## config.mk

```make
export PLATFORM = asap7
export DESIGN_NAME = avr_dmem_arbiter
export DESIGN_NICKNAME = d
export VERILOG_FILES = /design/src/rtl/avr_arb_pkg.sv /design/src/rtl/avr_arb_starve_ctr.sv /design/src/rtl/avr_dmem_arbiter.sv
export SDC_FILE = /design/constraint.sdc
export NUM_CORES = 1
export LEC_CHECK = 0
export ABC_AREA = 1
export BUFFER_PORTS_ARGS = -buffer_cell BUFx3_ASAP7_75t_R
export CORE_ASPECT_RATIO = 0.6
export CORE_MARGIN = 1
export CORE_UTILIZATION = 43
export CORNER = TC
export CTS_CLUSTER_DIAMETER = 8
export CTS_CLUSTER_SIZE = 25
export DETAILED_ROUTE_END_ITERATION = 6
export PLACE_DENSITY = 0.9
export SLEW_MARGIN = 20
export SYNTH_ARGS = -nofsm -noshare
export SYNTH_HDL_FRONTEND = slang
export SYNTH_HIERARCHICAL = 1
export SYNTH_MINIMUM_KEEP_SIZE = 0
export SYNTH_SLANG_ARGS = --single-unit
```

## constraint.sdc

```tcl
# times in ps, capacitances in fF
create_clock -name CLK -period 241 [get_ports CLK]
set_clock_uncertainty 5 [all_clocks]
set_input_delay 36.15 -clock CLK [delete_from_list [all_inputs] [get_ports CLK]]
set_output_delay 36.15 -clock CLK [all_outputs]
set_load 2 [all_outputs]
```

## src/rtl/avr_arb_pkg.sv

```systemverilog
// Shared types and constants for the AVR data-memory arbiter.
package avr_arb_pkg;

  localparam int unsigned STAT_W = 16;

  typedef enum logic [1:0] {
    OWN_NONE = 2'd0,
    OWN_CPU  = 2'd1,
    OWN_DMA  = 2'd2
  } owner_t;

  typedef enum logic {
    ARB_RUN  = 1'b0,
    ARB_HOLD = 1'b1
  } arb_state_t;

  // Wait-counter width; a disabled guard still needs a 1-bit counter.
  function automatic int unsigned cnt_width(input int unsigned max_wait);
    return (max_wait == 0) ? 1 : $clog2(max_wait + 1);
  endfunction

endpackage

```

## src/rtl/avr_arb_starve_ctr.sv

```systemverilog
// Starvation guard: counts refused DMA cycles and forces a one-cycle CPU hold.
module avr_arb_starve_ctr
  import avr_arb_pkg::*;
#(
  parameter int unsigned MAX_WAIT = 8
) (
  input  logic CLK,
  input  logic RST_N,
  input  logic dma_req,
  input  logic dma_gnt,
  output logic hold
);

  localparam int unsigned CNT_W = cnt_width(MAX_WAIT);
  localparam logic [CNT_W-1:0] CNT_MAX = CNT_W'(MAX_WAIT);

  arb_state_t       state_q, state_d;
  logic [CNT_W-1:0] wcnt_q, wcnt_d;
  logic             refused;

  assign refused = dma_req && !dma_gnt;

  always_ff @(posedge CLK or negedge RST_N) begin
    if (!RST_N) begin
      state_q <= ARB_RUN;
      wcnt_q  <= '0;
    end else begin
      state_q <= state_d;
      wcnt_q  <= wcnt_d;
    end
  end

  // Saturating refusal counter; any grant or dropped request restarts it.
  always_comb begin
    wcnt_d = wcnt_q;
    if (!refused) begin
      wcnt_d = '0;
    end else if (wcnt_q != CNT_MAX) begin
      wcnt_d = wcnt_q + CNT_W'(1);
    end
  end

  always_comb begin
    state_d = state_q;
    case (state_q)
      ARB_RUN: begin
        if ((MAX_WAIT != 0) && refused && (wcnt_q == CNT_MAX - CNT_W'(1))) begin
          state_d = ARB_HOLD;
        end
      end
      ARB_HOLD: state_d = ARB_RUN;
      default:  state_d = ARB_RUN;
    endcase
  end

  always_comb begin
    hold = 1'b0;
    if (state_q == ARB_HOLD) begin
      hold = 1'b1;
    end
  end

endmodule

```

## src/rtl/avr_dmem_arbiter.sv

```systemverilog
// Single-port data SRAM arbiter: CPU has fixed priority, DMA gets idle slots
// plus a guaranteed slot via cpu_hold. Define ARB_STATS_EN for grant counters.
module avr_dmem_arbiter
  import avr_arb_pkg::*;
#(
  parameter int unsigned ADDR_W   = 16,
  parameter int unsigned DATA_W   = 8,
  parameter int unsigned MAX_WAIT = 8
) (
  input  logic              CLK,
  input  logic              RST_N,
  input  logic              cpu_req,
  input  logic              cpu_we,
  input  logic [ADDR_W-1:0] cpu_addr,
  input  logic [DATA_W-1:0] cpu_wdata,
  output logic [DATA_W-1:0] cpu_rdata,
  output logic              cpu_hold,
  input  logic              dma_req,
  input  logic              dma_we,
  input  logic [ADDR_W-1:0] dma_addr,
  input  logic [DATA_W-1:0] dma_wdata,
  output logic              dma_gnt,
  output logic              dma_rvalid,
  output logic [DATA_W-1:0] dma_rdata,
  output logic              mem_en,
  output logic              mem_we,
  output logic [ADDR_W-1:0] mem_addr,
  output logic [DATA_W-1:0] mem_wdata,
  input  logic [DATA_W-1:0] mem_rdata
`ifdef ARB_STATS_EN
  ,
  output logic [STAT_W-1:0] stat_cpu,
  output logic [STAT_W-1:0] stat_dma,
  output logic [STAT_W-1:0] stat_hold
`endif
);

  owner_t            owner, owner_q;
  logic              was_read_q;
  logic              hold;
  logic [DATA_W-1:0] cpu_rdata_q, cpu_rdata_d;

  avr_arb_starve_ctr #(
    .MAX_WAIT(MAX_WAIT)
  ) u_starve (
    .CLK    (CLK),
    .RST_N  (RST_N),
    .dma_req(dma_req),
    .dma_gnt(dma_gnt),
    .hold   (hold)
  );

  // Owner selection; reset forces the bus idle so every output reads 0.
  always_comb begin
    owner = OWN_NONE;
    if (!RST_N) begin
      owner = OWN_NONE;
    end else if (hold) begin
      owner = dma_req ? OWN_DMA : OWN_NONE;
    end else if (cpu_req) begin
      owner = OWN_CPU;
    end else if (dma_req) begin
      owner = OWN_DMA;
    end
  end

  always_comb begin
    mem_en    = 1'b0;
    mem_we    = 1'b0;
    mem_addr  = '0;
    mem_wdata = '0;
    case (owner)
      OWN_CPU: begin
        mem_en    = 1'b1;
        mem_we    = cpu_we;
        mem_addr  = cpu_addr;
        mem_wdata = cpu_wdata;
      end
      OWN_DMA: begin
        mem_en    = 1'b1;
        mem_we    = dma_we;
        mem_addr  = dma_addr;
        mem_wdata = dma_wdata;
      end
      default: ;
    endcase
  end

  assign dma_gnt  = (owner == OWN_DMA);
  assign cpu_hold = hold;

  always_ff @(posedge CLK or negedge RST_N) begin
    if (!RST_N) begin
      owner_q     <= OWN_NONE;
      was_read_q  <= 1'b0;
      cpu_rdata_q <= '0;
    end else begin
      owner_q     <= owner;
      was_read_q  <= mem_en && !mem_we;
      cpu_rdata_q <= cpu_rdata_d;
    end
  end

  // Route returning read data to whoever issued it; the CPU bus keeps its last value otherwise.
  always_comb begin
    dma_rvalid  = (owner_q == OWN_DMA) && was_read_q;
    dma_rdata   = dma_rvalid ? mem_rdata : '0;
    cpu_rdata_d = cpu_rdata_q;
    if ((owner_q == OWN_CPU) && was_read_q) begin
      cpu_rdata_d = mem_rdata;
    end
    cpu_rdata = cpu_rdata_d;
  end

`ifdef ARB_STATS_EN
  localparam logic [STAT_W-1:0] STAT_MAX = '1;

  logic [STAT_W-1:0] stat_cpu_q, stat_cpu_d;
  logic [STAT_W-1:0] stat_dma_q, stat_dma_d;
  logic [STAT_W-1:0] stat_hold_q, stat_hold_d;

  always_comb begin
    stat_cpu_d  = stat_cpu_q;
    stat_dma_d  = stat_dma_q;
    stat_hold_d = stat_hold_q;
    if ((owner == OWN_CPU) && (stat_cpu_q != STAT_MAX)) begin
      stat_cpu_d = stat_cpu_q + STAT_W'(1);
    end
    if ((owner == OWN_DMA) && (stat_dma_q != STAT_MAX)) begin
      stat_dma_d = stat_dma_q + STAT_W'(1);
    end
    if (hold && (stat_hold_q != STAT_MAX)) begin
      stat_hold_d = stat_hold_q + STAT_W'(1);
    end
  end

  always_ff @(posedge CLK or negedge RST_N) begin
    if (!RST_N) begin
      stat_cpu_q  <= '0;
      stat_dma_q  <= '0;
      stat_hold_q <= '0;
    end else begin
      stat_cpu_q  <= stat_cpu_d;
      stat_dma_q  <= stat_dma_d;
      stat_hold_q <= stat_hold_d;
    end
  end

  assign stat_cpu  = stat_cpu_q;
  assign stat_dma  = stat_dma_q;
  assign stat_hold = stat_hold_q;
`endif

endmodule

```

==> results, run 1 <==
- The flow ran to the end, but the final reports show violations.
- The checks that failed: setup timing.
- The post-detailed-placement cell area is ~30 um2.
- The switching power total is around 90 uW.
- The placed wire-length estimate is about 440 um.
- In this run the cell area of the synthesized design comes to around 19 um2.
- Of the total synthesized cell area, the portion taken by AND, OR, NAND and NOR gates is 0.3571.
- The number of global-route vias before repair is between 1.5k and 2k.
- The hold path depth is 3.
- The wire length per cell is ~1.5 um.
- The switching portion of total power is 0.3388.
- The count of maximum capacitance violations is 0.
- The number of placed instances, taps included, is roughly 320.
- The detailed-route wire length is between 500 and 600 um.
- The endpoint with the worst hold slack is cpu_rdata_q[2].
- The final count of hold timing violations is 0.
- The xor and xnor area share after synthesis is 0.
- The leakage power is between 30 and 40 nW.
- Setup violations remaining at the end of the flow were counted as 42.
- The count of standard-cell rows is 18.
- The worst-case IR drop observed on VDD is 2.329 mV.
- The DRC violation total after the first TritonRoute iteration is 54.
- Entering global routing, the biggest net connects 27 pins.
- The total grt overflow is 0.
- After the last flow step, the layout net total stands at around 370.
- The count of final max-slew check failures is 0.
- In this run the critical register-to-register path is launched from u_starve/state_q.
- The critical path's slowest cell is DFFASRHQNx1_ASAP7_75t_R.
- The post-route fraction of the period consumed by the critical path is 1.188.
- The number of clock sinks is 16.
- The largest single stage delay on the critical path is about 64 ps.
- The wire length of the first global-routing pass is between 800 and 900 um.
- Clock-pin slew was measured on the worst setup and hold paths at 29 ps.
- The finished cells cover 33.27 um2.
- For this run, the register share of the synthesized area comes to 0.3161.
- The critical path start-end classification is reg2out.
- The number of synthesized register bits is 16.
- The minimum setup slack in the final design is -45.19 ps.
- The initial utilization of the core area, before any placement, comes to 0.4598.
- The fraction of layout instances using a drive strength above 1 is 0.5934.
- The compound-cell area share of the yosys netlist was 0.1892.
- The internal power of the cells is about 170 uW.
- The residual DRC count is 0.
- STA classifies the critical path endpoint as an output pin.
- Across all layers, the routed design uses ~1.9k vias.
- The endpoint arrival time on the critical path is between 200 and 250 ps.
- The cell at the root of the clock tree is BUFx2_ASAP7_75t_R.
- Of the total power, registers draw 0.309.
- The worst register-to-register path ends at u_starve/wcnt_q[1].
- The final weighted congestion of routability-driven global placement is between 0.5 and 0.6.
- The number of H-tree branching levels is 1.
- During synthesis, Yosys emitted a total of 33 warnings.
- The floorplan step defined a die boundary enclosing 76.21 um2.
- The finished layout holds about 340 standard cells, fillers aside.
- In the routed layout, each cell is associated on average with a via count of around 5.5.
- The minimum period implied by the final worst setup slack is 286.2 ps.
- The number of buffers and inverters on the critical path is 4.
- TritonCTS created 3 clock buffers.
- The number of instances in the synthesized netlist is about 160.
- Of the total power, combinational logic draws 0.491.
- In this run the worst hold path is classified as in2reg.
- The total area inside the core boundary comes to 41.73 um2.
- The slew at the pin closest to its max-slew limit is 65.52 ps.
- The total of buffers placed on input and output ports is about 110.
- The setup TNS is -1368 ps.
- A synthesized cell averages 0.1170 um2.
- The tightest slew margin relative to the limit is 0.7952.
- STA puts the critical path data required time at approximately 200 ps.
- roughly 110 I/O pins were placed.
- The top achievable clock speed is around 3.5 GHz.
- The count of TritonRoute iterations in the first routing pass is 2.
- The count of distinct cell types in the synthesized netlist is 20.
- The worst hold path begins at mem_rdata[2].
- The arithmetic-cell share of the synthesized area counting full adders, half adders and majority gates is 0.
- The TritonCTS clock tree is built.
- The combinational family with the most area after synthesis is simple AND/OR/NAND/NOR gates.
- Traced cell by cell, the critical path runs through INVx2 > INVx3 > NAND3x2 > BUFx6f > NOR2x1 > AO21x2 > BUFx3.
- The slack of the worst reg-to-reg path is between 20 and 25 ps.
- The area growth from synthesis to layout is 73.41%.
- For this run, the total global-route usage over all layers was measured as 0.08527.
- The number of antenna diodes in the final layout is 0.
- Of all nets on the critical path, the largest fanout is 9.
- The floorplan step set the die width to roughly 11 um.
- Of the total power, the clock network draws 0.200.
- The pre-CTS setup slack is 8.540 ps.
- The clock passes through at most 2 buffers.
- Power spread over the standard cell area amounts to a little under 8000 nW/um2.
- Clock latency on the worst-skew pair, taken at its later pin, is 45 ps.
- The kind of launch point of the worst setup path is a flip-flop.
- The die extent in y is 7.174 um.
- The family with the most delay on the worst path is buffers and inverters.
- Setup repair after global routing could not meet its margin everywhere.
- The number of cells on the worst reg-to-reg path is 6.
- The count of antenna-violating nets left after detailed routing is 0.
final cells by class:
cell class,instances,area (um2)
Sequential cell,16,6.065
Tap cell,36,1.050
Multi-Input combinational cell,102,11.24
Timing Repair Buffer,128,12.01
Timing Repair inverter,1,0.05832
Clock buffer,4,0.3937
Fill cell,210,8.456
Inverter,38,1.750
Tie cell,16,0.6998
sequential cells by signal, indices dropped and copies added (netlist names):
register / cells
cpu_rdata_q: 8
u_starve/wcnt_q: 4
owner_q: 2
u_starve/state_q: 1
was_read_q: 1
logic make-up (layout without fill, tap and decap cells):
logic type / after synthesis / count (layout)
AND/OR/NAND/NOR: 67 / 67
flip-flops: 16 / 16
AO/OA/AOI/OAI: 35 / 35
buffers and inverters: 44 / 171
other: 2 / 16
stage by stage:
| stage | utilization | total power [mW] | hold slack [ps] |
|---|---|---|---|
| global route | 0.7973 | 0.2725 | 2.661 |
| detailed placement | 0.7292 | 0.1959 | 25.87 |
| global placement | 0.7292 | 0.1947 | 25.68 |
| finish | 0.7973 | 0.2634 | 6.253 |
| CTS | 0.7809 | 0.2604 | 2.511 |
| floorplan | - | 0.1366 | 9.987 |
layer usage:
metal  GRT usage  vias to the layer above  share of wire  wire (um)
M7             0                        -              0          0
M6             0                        0              0          0
M5       0.04295                        0           0.10         54
M4       0.06354                       58           0.16         86
M3        0.1529                      156           0.41        216
M2        0.1650                      892           0.32        167
M1             -                      755              -          -
Yosys cell counts (all sizes together):
master	n	area share
AND3	2	0.0091
NAND3	1	0.015
AND2	8	0.036
OR3	1	0.0046
TIEHI	2	0.0046
NOR3	6	0.050
OAI21	9	0.055
INV	38	0.090
AOI21	1	0.0061
DFFASRHQN	16	0.32
NOR2	32	0.16
NAND2	17	0.084
AO21	25	0.13
BUF	6	0.043
worst max path at each step:
stage                     cells past startpoint  slack, ps             start      endpoint
final                                         7        -45  u_starve/state_q  mem_addr[12]
after global routing                          7        -58  u_starve/state_q  mem_addr[12]
after CTS                                     7        -45  u_starve/state_q  mem_addr[12]
after detailed placement                      7          9  u_starve/state_q  mem_addr[12]
after global placement                        7         11  u_starve/state_q   mem_addr[7]
after floorplan                               6          8  u_starve/state_q   mem_addr[0]
worst reg2reg max path: cells and delay by family (launching register included):
kind / cells / stage delay (ps)
simple gates: 4 / 92
flops: 1 / 63
buf+inv: 2 / 44
cell usage in the layout, fill, tap and decap left out, types with 4 or more instances in the layout:
master / instances
DFFASRHQNx1_ASAP7_75t_R: 16
BUFx6f_ASAP7_75t_R: 9
NOR3x1_ASAP7_75t_R: 6
AND2x2_ASAP7_75t_R: 5
NAND2x1_ASAP7_75t_R: 7
TIEHIx1_ASAP7_75t_R: 16
BUFx2_ASAP7_75t_R: 7
AO21x2_ASAP7_75t_R: 19
INVx2_ASAP7_75t_R: 5
AO21x1_ASAP7_75t_R: 6
NOR2x2_ASAP7_75t_R: 4
NAND2x2_ASAP7_75t_R: 10
INVx1_ASAP7_75t_R: 33
OAI21x1_ASAP7_75t_R: 9
NOR2x1_ASAP7_75t_R: 28
BUFx3_ASAP7_75t_R: 113
timing repair:
| action | 4_1_cts | 5_1_grt |
|---|---|---|
| resized for setup | 18 | 7 |
| cloned | 2 | 0 |
| setup endpoints to repair | 43 | 44 |
| pin swaps | 17 | 13 |
| hold buffers | 4 | 0 |
| setup buffers | 5 | 2 |
| endpoints found under the hold margin | 3 | 0 |
power groups by stage:
stage | sequential (mW) | clock (mW) | combinational, mW
2_1_floorplan | 0.0826 | 0 | 0.0540
3_3_place_gp | 0.0828 | 0 | 0.112
3_5_place_dp | 0.0830 | 0 | 0.113
4_1_cts | 0.0811 | 0.0526 | 0.127
5_1_grt | 0.0817 | 0.0560 | 0.135
6_report | 0.0812 | 0.0527 | 0.129
Note: power is estimated with default switching activity, not from simulation.
==> run 2, diff against run 1 <==
Settings changed: ABC_CLOCK_PERIOD_IN_PS set to 330, CORE_MARGIN 1 to 0.5, CORE_UTILIZATION 43 to 46, PLACE_DENSITY 0.9 to 0.95.
Clock period 241 ps to 330 ps, I/O delays scaled along.
==> results, run 2 (same netlist as run 1, synthesis figures left out) <==
- The run finished with clean final reports.
- The die extent in y is 6.002 um (-16%).
- Setup repair after global routing left no endpoint under its margin.
- The largest registers in the layout are cpu_rdata_q: 8 flops, u_starve/wcnt_q: 4 flops, owner_q: 2 flops.
- The maximum vdd ir drop is 2.106 mV (-9.6%).
- The minimum setup slack in the final design came to 14.64 ps (+59.83 ps).
- The required time of the critical path is 276 ps (+76 ps).
- The slew at the pin closest to its max-slew limit was 66.02 ps (+0.4953 ps).
- The endpoint arrival time on the critical path came to 261 ps (+16 ps).
- The floorplan core area came to 40.15 um2 (-3.8%).
- The maximum number of pins on one net before global-route repair came to 18 (-33%).
- The fraction of layout instances using a drive strength above 1 is 0.5366 (-0.05686).
- The flip-flop count of the largest register, all copies and words added is 8 (unchanged).
- The leakage power was 27.30 nW (-17%).
- TritonCTS built the clock tree.
- STA classifies the critical path endpoint as an output pin.
- The tightest slew margin relative to the limit is 0.7937 (-0.001547).
- The worst slack on hold paths is 17.63 ps (+11.38 ps).
- The count of antenna-violating nets left after detailed routing is 0 (unchanged).
- The wire length per cell is 1.331 um (-14%).
- The setup TNS was 0 ps (+1368 ps).
- The antenna cell count is 0 (unchanged).
- The overall die area is 56.04 um2 (-26%).
- The total grt overflow came to 0 (unchanged).
- The post-detailed-placement cell area is 29.66 um2 (-2.5%).
- The DRC violation total after the first TritonRoute iteration is 11 (-80%).
- The pre-CTS setup slack was 45.81 ps (+37.27 ps).
- The clock insertion delay at the later pin of the skew report is 44 ps (about the same).
- The kind of launch point of the worst setup path is a flip-flop.
- The setup path with the least slack is of type reg2out.
- In the layout the commonest cells are 109 x BUFx3_ASAP7_75t_R, 33 x INVx1_ASAP7_75t_R, 28 x NOR2x1_ASAP7_75t_R, 19 x AO21x2_ASAP7_75t_R.
- The total of buffers placed on input and output ports is 106 (unchanged).
- The area added between synthesis and finish is 57.60%.
- The post-route fraction of the period consumed by the critical path is 0.9556.
- The count of TritonRoute iterations in the first routing pass is 2 (unchanged).
- The post-layout net count is 350 (-4.9%).
- The routed design could run at a clock period as short as between 300 and 400 ps.
- The final weighted congestion of routability-driven global placement is 0.5415 (+1.1%).
- The min-delay analysis places its worst path in the category in2async.
- The worst register-to-register path begins at u_starve/state_q.
- The cell total after placement is 318 (-1.9%).
- The width of the chip is 9.337 um (-12%).
- The total power density per cell area is 5861 nW/um2 (-26%).
- The total I/O pin count is 107 (unchanged).
- The routed via count is 1776 (-4.6%).
- The count of final max-slew check failures is 0 (unchanged).
- The number of H-tree branching levels is 1 (unchanged).
- The most common cell after layout, fill and taps aside is BUFx3_ASAP7_75t_R.
- The clock slew seen by the registers of the worst setup and hold paths is 30 ps (about the same).
- The count of maximum capacitance violations is 0 (unchanged).
- The count of standard-cell rows is 18 (unchanged).
- The number of global-route vias before repair is 1837 (-3.5%).
- The post-layout total power is 177.2 uW (-33%).
- The tree is rooted in a BUFx2_ASAP7_75t_R.
- The cts-stage hold buffer count came to 0 (-4).
- The placed wire-length estimate was 378.9 um (-14%).
- The overall track demand over capacity in global routing came to 0.09881 (+0.01354).
- The top achievable clock speed is 3.171 GHz.
- The number of clock sinks came to 16 (unchanged).
- Counting flops per register, the top entry is cpu_rdata_q.
- The initial cell density of the core is 0.4778 (+0.01804).
- The residual DRC count came to 0 (unchanged).
- The highest fanout seen on the critical path is 17 (+8).
- The final-report setup violation count was 0 (-100%).
- The number of buffers created by CTS is 3 (unchanged).
- The number of post-CTS setup repair buffers is 0 (-5).
- The final count of hold timing violations is 0 (unchanged).
- The post-route cell area is 30.24 um2 (-9.1%).
- The first element of the critical path is u_starve/state_q.
- The maximum root-to-sink buffer count is 2 (unchanged).
- The filler-free cell count of the finished design is 323 (-5.3%).
- The detailed-route wire length was 430 um (-18%).
- The core utilization of the finished layout is 0.7531 (-0.04426).
- The wire length of the first global-routing pass is 715 um (-13%).
- The ratio of routed vias to standard cells was 5.498 (+0.75%).
## run 2: cell count changes in the layout (fill, tap and decap cells not counted), sizes merged
| cell | delta |
|---|---|
| BUF | -18 |
| INV | -1 |
| NOR2 | +1 |
## run 2: repair_timing
item	CTS	global route
gates resized for setup	2	1
endpoints found under the setup margin	25	18
pin swaps	1	0
gates cloned	1	0
endpoints found under the hold margin	0	0
## run 2: path summary, 6_finish.rpt
check | slack (ps) | depth (start not counted) | to
worst max-delay path | 15 | 7 | mem_addr[12]
worst min register to register | 48 | 1 | cpu_rdata_q[6]
min in group CLK | 18 | 3 | cpu_rdata_q[1]
worst min-delay path | 18 | 2 | cpu_rdata_q[5]
max in group asynchronous | 280 | 2 | u_starve/state_q
worst max register to register | 89 | 6 | u_starve/wcnt_q[2]
## run 2: cell type report
| class | instances | area, um2 |
|---|---|---|
| multi-input cells | 103 | 10.63 |
| fillers | 219 | 9.914 |
| repair buffers | 110 | 9.652 |
| flip-flops and latches | 16 | 6.065 |
| inverters | 38 | 1.750 |
| well taps | 36 | 1.050 |
| tie cells | 16 | 0.6998 |
| clock buffers | 4 | 0.3937 |
## run 2: per-layer routing
layer	global-route usage	share of wire	routed length, um
M4	0.06374	0.16	68
M3	0.1935	0.43	183
M6	0	0	0
M7	0	0	0
M2	0.1977	0.33	144
M5	0.03341	0.079	34
## run 2: critical path, cell delays in order (launching register included)
cell and delay, ps:
DFFASRHQNx1_ASAP7_75t_R 65, INVx2_ASAP7_75t_R 23, INVx3_ASAP7_75t_R 13, NAND3x2_ASAP7_75t_R 14, BUFx4f_ASAP7_75t_R 36, NOR2x1_ASAP7_75t_R 17
AO21x2_ASAP7_75t_R 27, BUFx3_ASAP7_75t_R 19
## run 2: power breakdown
group          internal, mW  switching (mW)  total (mW)
clock network        0.0195          0.0182      0.0377
logic                0.0431          0.0370      0.0801
registers            0.0542         0.00518      0.0594
total                 0.117          0.0605       0.177
==> run 3, diff against run 2 <==
Settings changed: ABC_CLOCK_PERIOD_IN_PS 330 to 320, CORE_UTILIZATION 46 to 43, PLACE_DENSITY 0.95 to 0.9.
Clock period 330 ps to 320 ps, I/O delays scaled along.
==> results, run 3 (same netlist as run 1, synthesis figures left out) <==
- The flow ran to the end, and the final reports show no timing, DRC or antenna violations.
- The maximum vdd ir drop is 1.866 mV (-11%).
- The count of TritonRoute iterations in the first routing pass is 3 (+1).
- The library cell used most frequently in the layout, excluding fill and tap cells, is BUFx3_ASAP7_75t_R.
- The detailed-route wire length is 427 um (-0.70%).
- The required time of the critical path is 267 ps (-9 ps).
- The post-route fraction of the period consumed by the critical path is 0.9670.
- The endpoint arrival time on the critical path is 256 ps (-4 ps).
- The final-report setup violation count came to 0 (unchanged).
- The final weighted congestion of routability-driven global placement is 0.5340 (-1.4%).
- The cell total after placement came to 320 (+0.63%).
- The post-detailed-placement cell area is 29.77 um2 (+0.39%).
- The wire length per cell is 1.306 um (-1.9%).
- The area added between synthesis and finish is 58.89%.
- The number of H-tree branching levels is 1 (unchanged).
- Setup repair after global routing left no endpoint under its margin.
- The minimum period implied by the final worst setup slack is between 300 and 400 ps.
- The antenna cell count is 0 (unchanged).
- The total grt overflow is 0 (unchanged).
- The post-layout total power is 182.9 uW (+3.2%).
- The share of power burned in registers is 0.334 (about the same).
- The register containing the most flip-flops in the final layout is cpu_rdata_q.
- The flip-flop and latch area came to 6.065 um2 (unchanged).
- The clock insertion delay at the later pin of the skew report was 44 ps (about the same).
- The switching power total is 62.19 uW (+2.9%).
- The post-layout net count is 352 (+0.57%).
- The placed wire-length estimate is 358.3 um (-5.4%).
- Based on the critical path, the design can be clocked at up to about 3.2 GHz.
- The M4 track utilization from global routing is 0.04965 (-0.01409).
- The number of buffers created by CTS was 3 (unchanged).
- The worst hold path class is in2async.
- The portion of total power attributed to combinational logic is 0.453 (about the same).
- The final count of hold timing violations is 0 (unchanged).
- The post-route cell area was 30.49 um2 (+0.82%).
- The TritonCTS clock tree is built.
- The global routing M2 resource utilization is 0.1918 (-0.005813).
- The count of standard-cell rows was 19 (+1).
- The highest fanout seen on the critical path is 17 (unchanged).
- The maximum number of pins on one net before global-route repair was 18 (unchanged).
- The number of global-route vias before repair is 1736 (-5.5%).
- The endpoint type of the worst setup path is an output pin.
- The switching portion of total power is 0.3400 (-0.001085).
- The floorplan core area is 43.77 um2 (+9.0%).
- The clock network fraction of design power is 0.213 (about the same).
- The fraction of layout instances using a drive strength above 1 is 0.5398 (+0.003207).
- The count of final max-slew check failures was 0 (unchanged).
- The width of the chip is 9.623 um (+3.1%).
- The fill cell instance count of the final layout is 257 (+17%).
- The clock slew seen by the registers of the worst setup and hold paths was 28 ps (about the same).
- The total area of multi-input combinational cells was 10.63 um2 (unchanged).
- The total of buffers placed on input and output ports is 106 (unchanged).
- The setup TNS was 0 ps (unchanged).
- The slew at the pin closest to its max-slew limit is 66.02 ps (+0.004318 ps).
- The worst slack on hold paths is 4.268 ps (-13.36 ps).
- The overall track demand over capacity in global routing was 0.09109 (-0.007719).
- The critical path start-end classification is reg2out.
- The pre-CTS setup slack is 35.57 ps (-10.24 ps).
- The total I/O pin count came to 107 (unchanged).
- The DRC violation total after the first TritonRoute iteration is 40 (+29).
- The leakage power is 27.66 nW (+1.3%).
- The core utilization of the finished layout came to 0.6965 (-0.05655).
- The filler-free cell count of the finished design is 327 (+1.2%).
- The largest registers in the layout are cpu_rdata_q: 8 flops, u_starve/wcnt_q: 4 flops, owner_q: 2 flops.
- The count of antenna-violating nets left after detailed routing is 0 (unchanged).
- The tightest slew margin relative to the limit is 0.7937 (about the same).
- The minimum setup slack in the final design was 10.56 ps (-4.075 ps).
- The cell at the root of the clock tree is BUFx2_ASAP7_75t_R.
- The die extent in y came to 6.174 um (+2.9%).
- The routed via count came to 1781 (+0.28%).
- The internal power of the cells is 120.7 uW (+3.4%).
- The biggest cell delay along the critical path is 64 ps (about the same).
- The critical path goes through INVx2 > INVx3 > NAND3x2 > BUFx6f > NOR2x1 > AO21x1 > BUFx3.
- After global routing, the most crowded layer is M2.
- The overall die area is 59.41 um2 (+6.0%).
- The flip-flop count of the largest register, all copies and words added is 8 (unchanged).
- The library cells used most frequently in the layout, excluding fill and tap cells, are 110 x BUFx3_ASAP7_75t_R, 33 x INVx1_ASAP7_75t_R, 28 x NOR2x1_ASAP7_75t_R, 19 x AO21x2_ASAP7_75t_R.
- For this design, the slowest cell found on the critical path is DFFASRHQNx1_ASAP7_75t_R.
- The global routing M3 resource utilization is 0.1781 (-0.01544).
- The count of maximum capacitance violations came to 0 (unchanged).
- The residual DRC count is 0 (unchanged).
- The initial cell density of the core is 0.4384 (-0.03948).
- The ratio of routed vias to standard cells is 5.446 (-0.95%).
- The maximum root-to-sink buffer count was 2 (unchanged).
- The total power density per cell area came to 5999 nW/um2 (+2.4%).
- The number of clock sinks is 16 (unchanged).
- STA classifies the critical path startpoint as a flip-flop.
- The wire length of the first global-routing pass is 678 um (-5.2%).
run 3: per-layer routing:
layer	share of wire	wire [um]
M2	0.33	139
M3	0.43	182
M4	0.16	68
M5	0.082	35
M6	0	0
M7	0	0
run 3: final cells by class:
type | instances | area share
inverters | 38 | 0.05739
tie cells | 16 | 0.02296
flip-flops and latches | 16 | 0.1989
repair buffers | 112 | 0.3228
multi-input cells | 103 | 0.3486
well taps | 38 | 0.03635
clock buffers | 4 | 0.01291
run 3: final timing paths:
check | start | to | slack (ps) | cells after the start
hold / removal | RST_N | owner_q[0] | 4 | 2
hold reg to reg | cpu_rdata_q[1] | cpu_rdata_q[1] | 48 | 1
setup / recovery | u_starve/state_q | mem_we | 11 | 7
max in group asynchronous | RST_N | cpu_rdata_q[1] | 252 | 3
setup reg to reg | u_starve/state_q | u_starve/wcnt_q[2] | 82 | 6
min in group CLK | mem_rdata[6] | cpu_rdata_q[6] | 17 | 3
run 3: power groups by stage:
stage / Clock [mW] / Sequential, mW / Combinational, mW
2_1_floorplan: 0 / 0.0622 / 0.0407
3_3_place_gp: 0 / 0.0624 / 0.0817
3_5_place_dp: 0 / 0.0625 / 0.0825
4_1_cts: 0.0392 / 0.0611 / 0.0834
5_1_grt: 0.0414 / 0.0615 / 0.0863
6_report: 0.0390 / 0.0611 / 0.0828
run 3: repair_timing:
item                                   in CTS  in global routing
setup buffers                               0                  1
hold buffers                                1                  0
gates resized for setup                     2                  0
setup endpoints to repair                  25                  1
pin swaps                                   1                  0
endpoints found under the hold margin       3                  0
cloned                                      1                  0
run 3: critical path, delay by kind of cell, from the launching register on:
family | cells | cell delay [ps]
flops | 1 | 64
buf+inv | 4 | 84
compound gates | 1 | 25
simple gates | 2 | 35
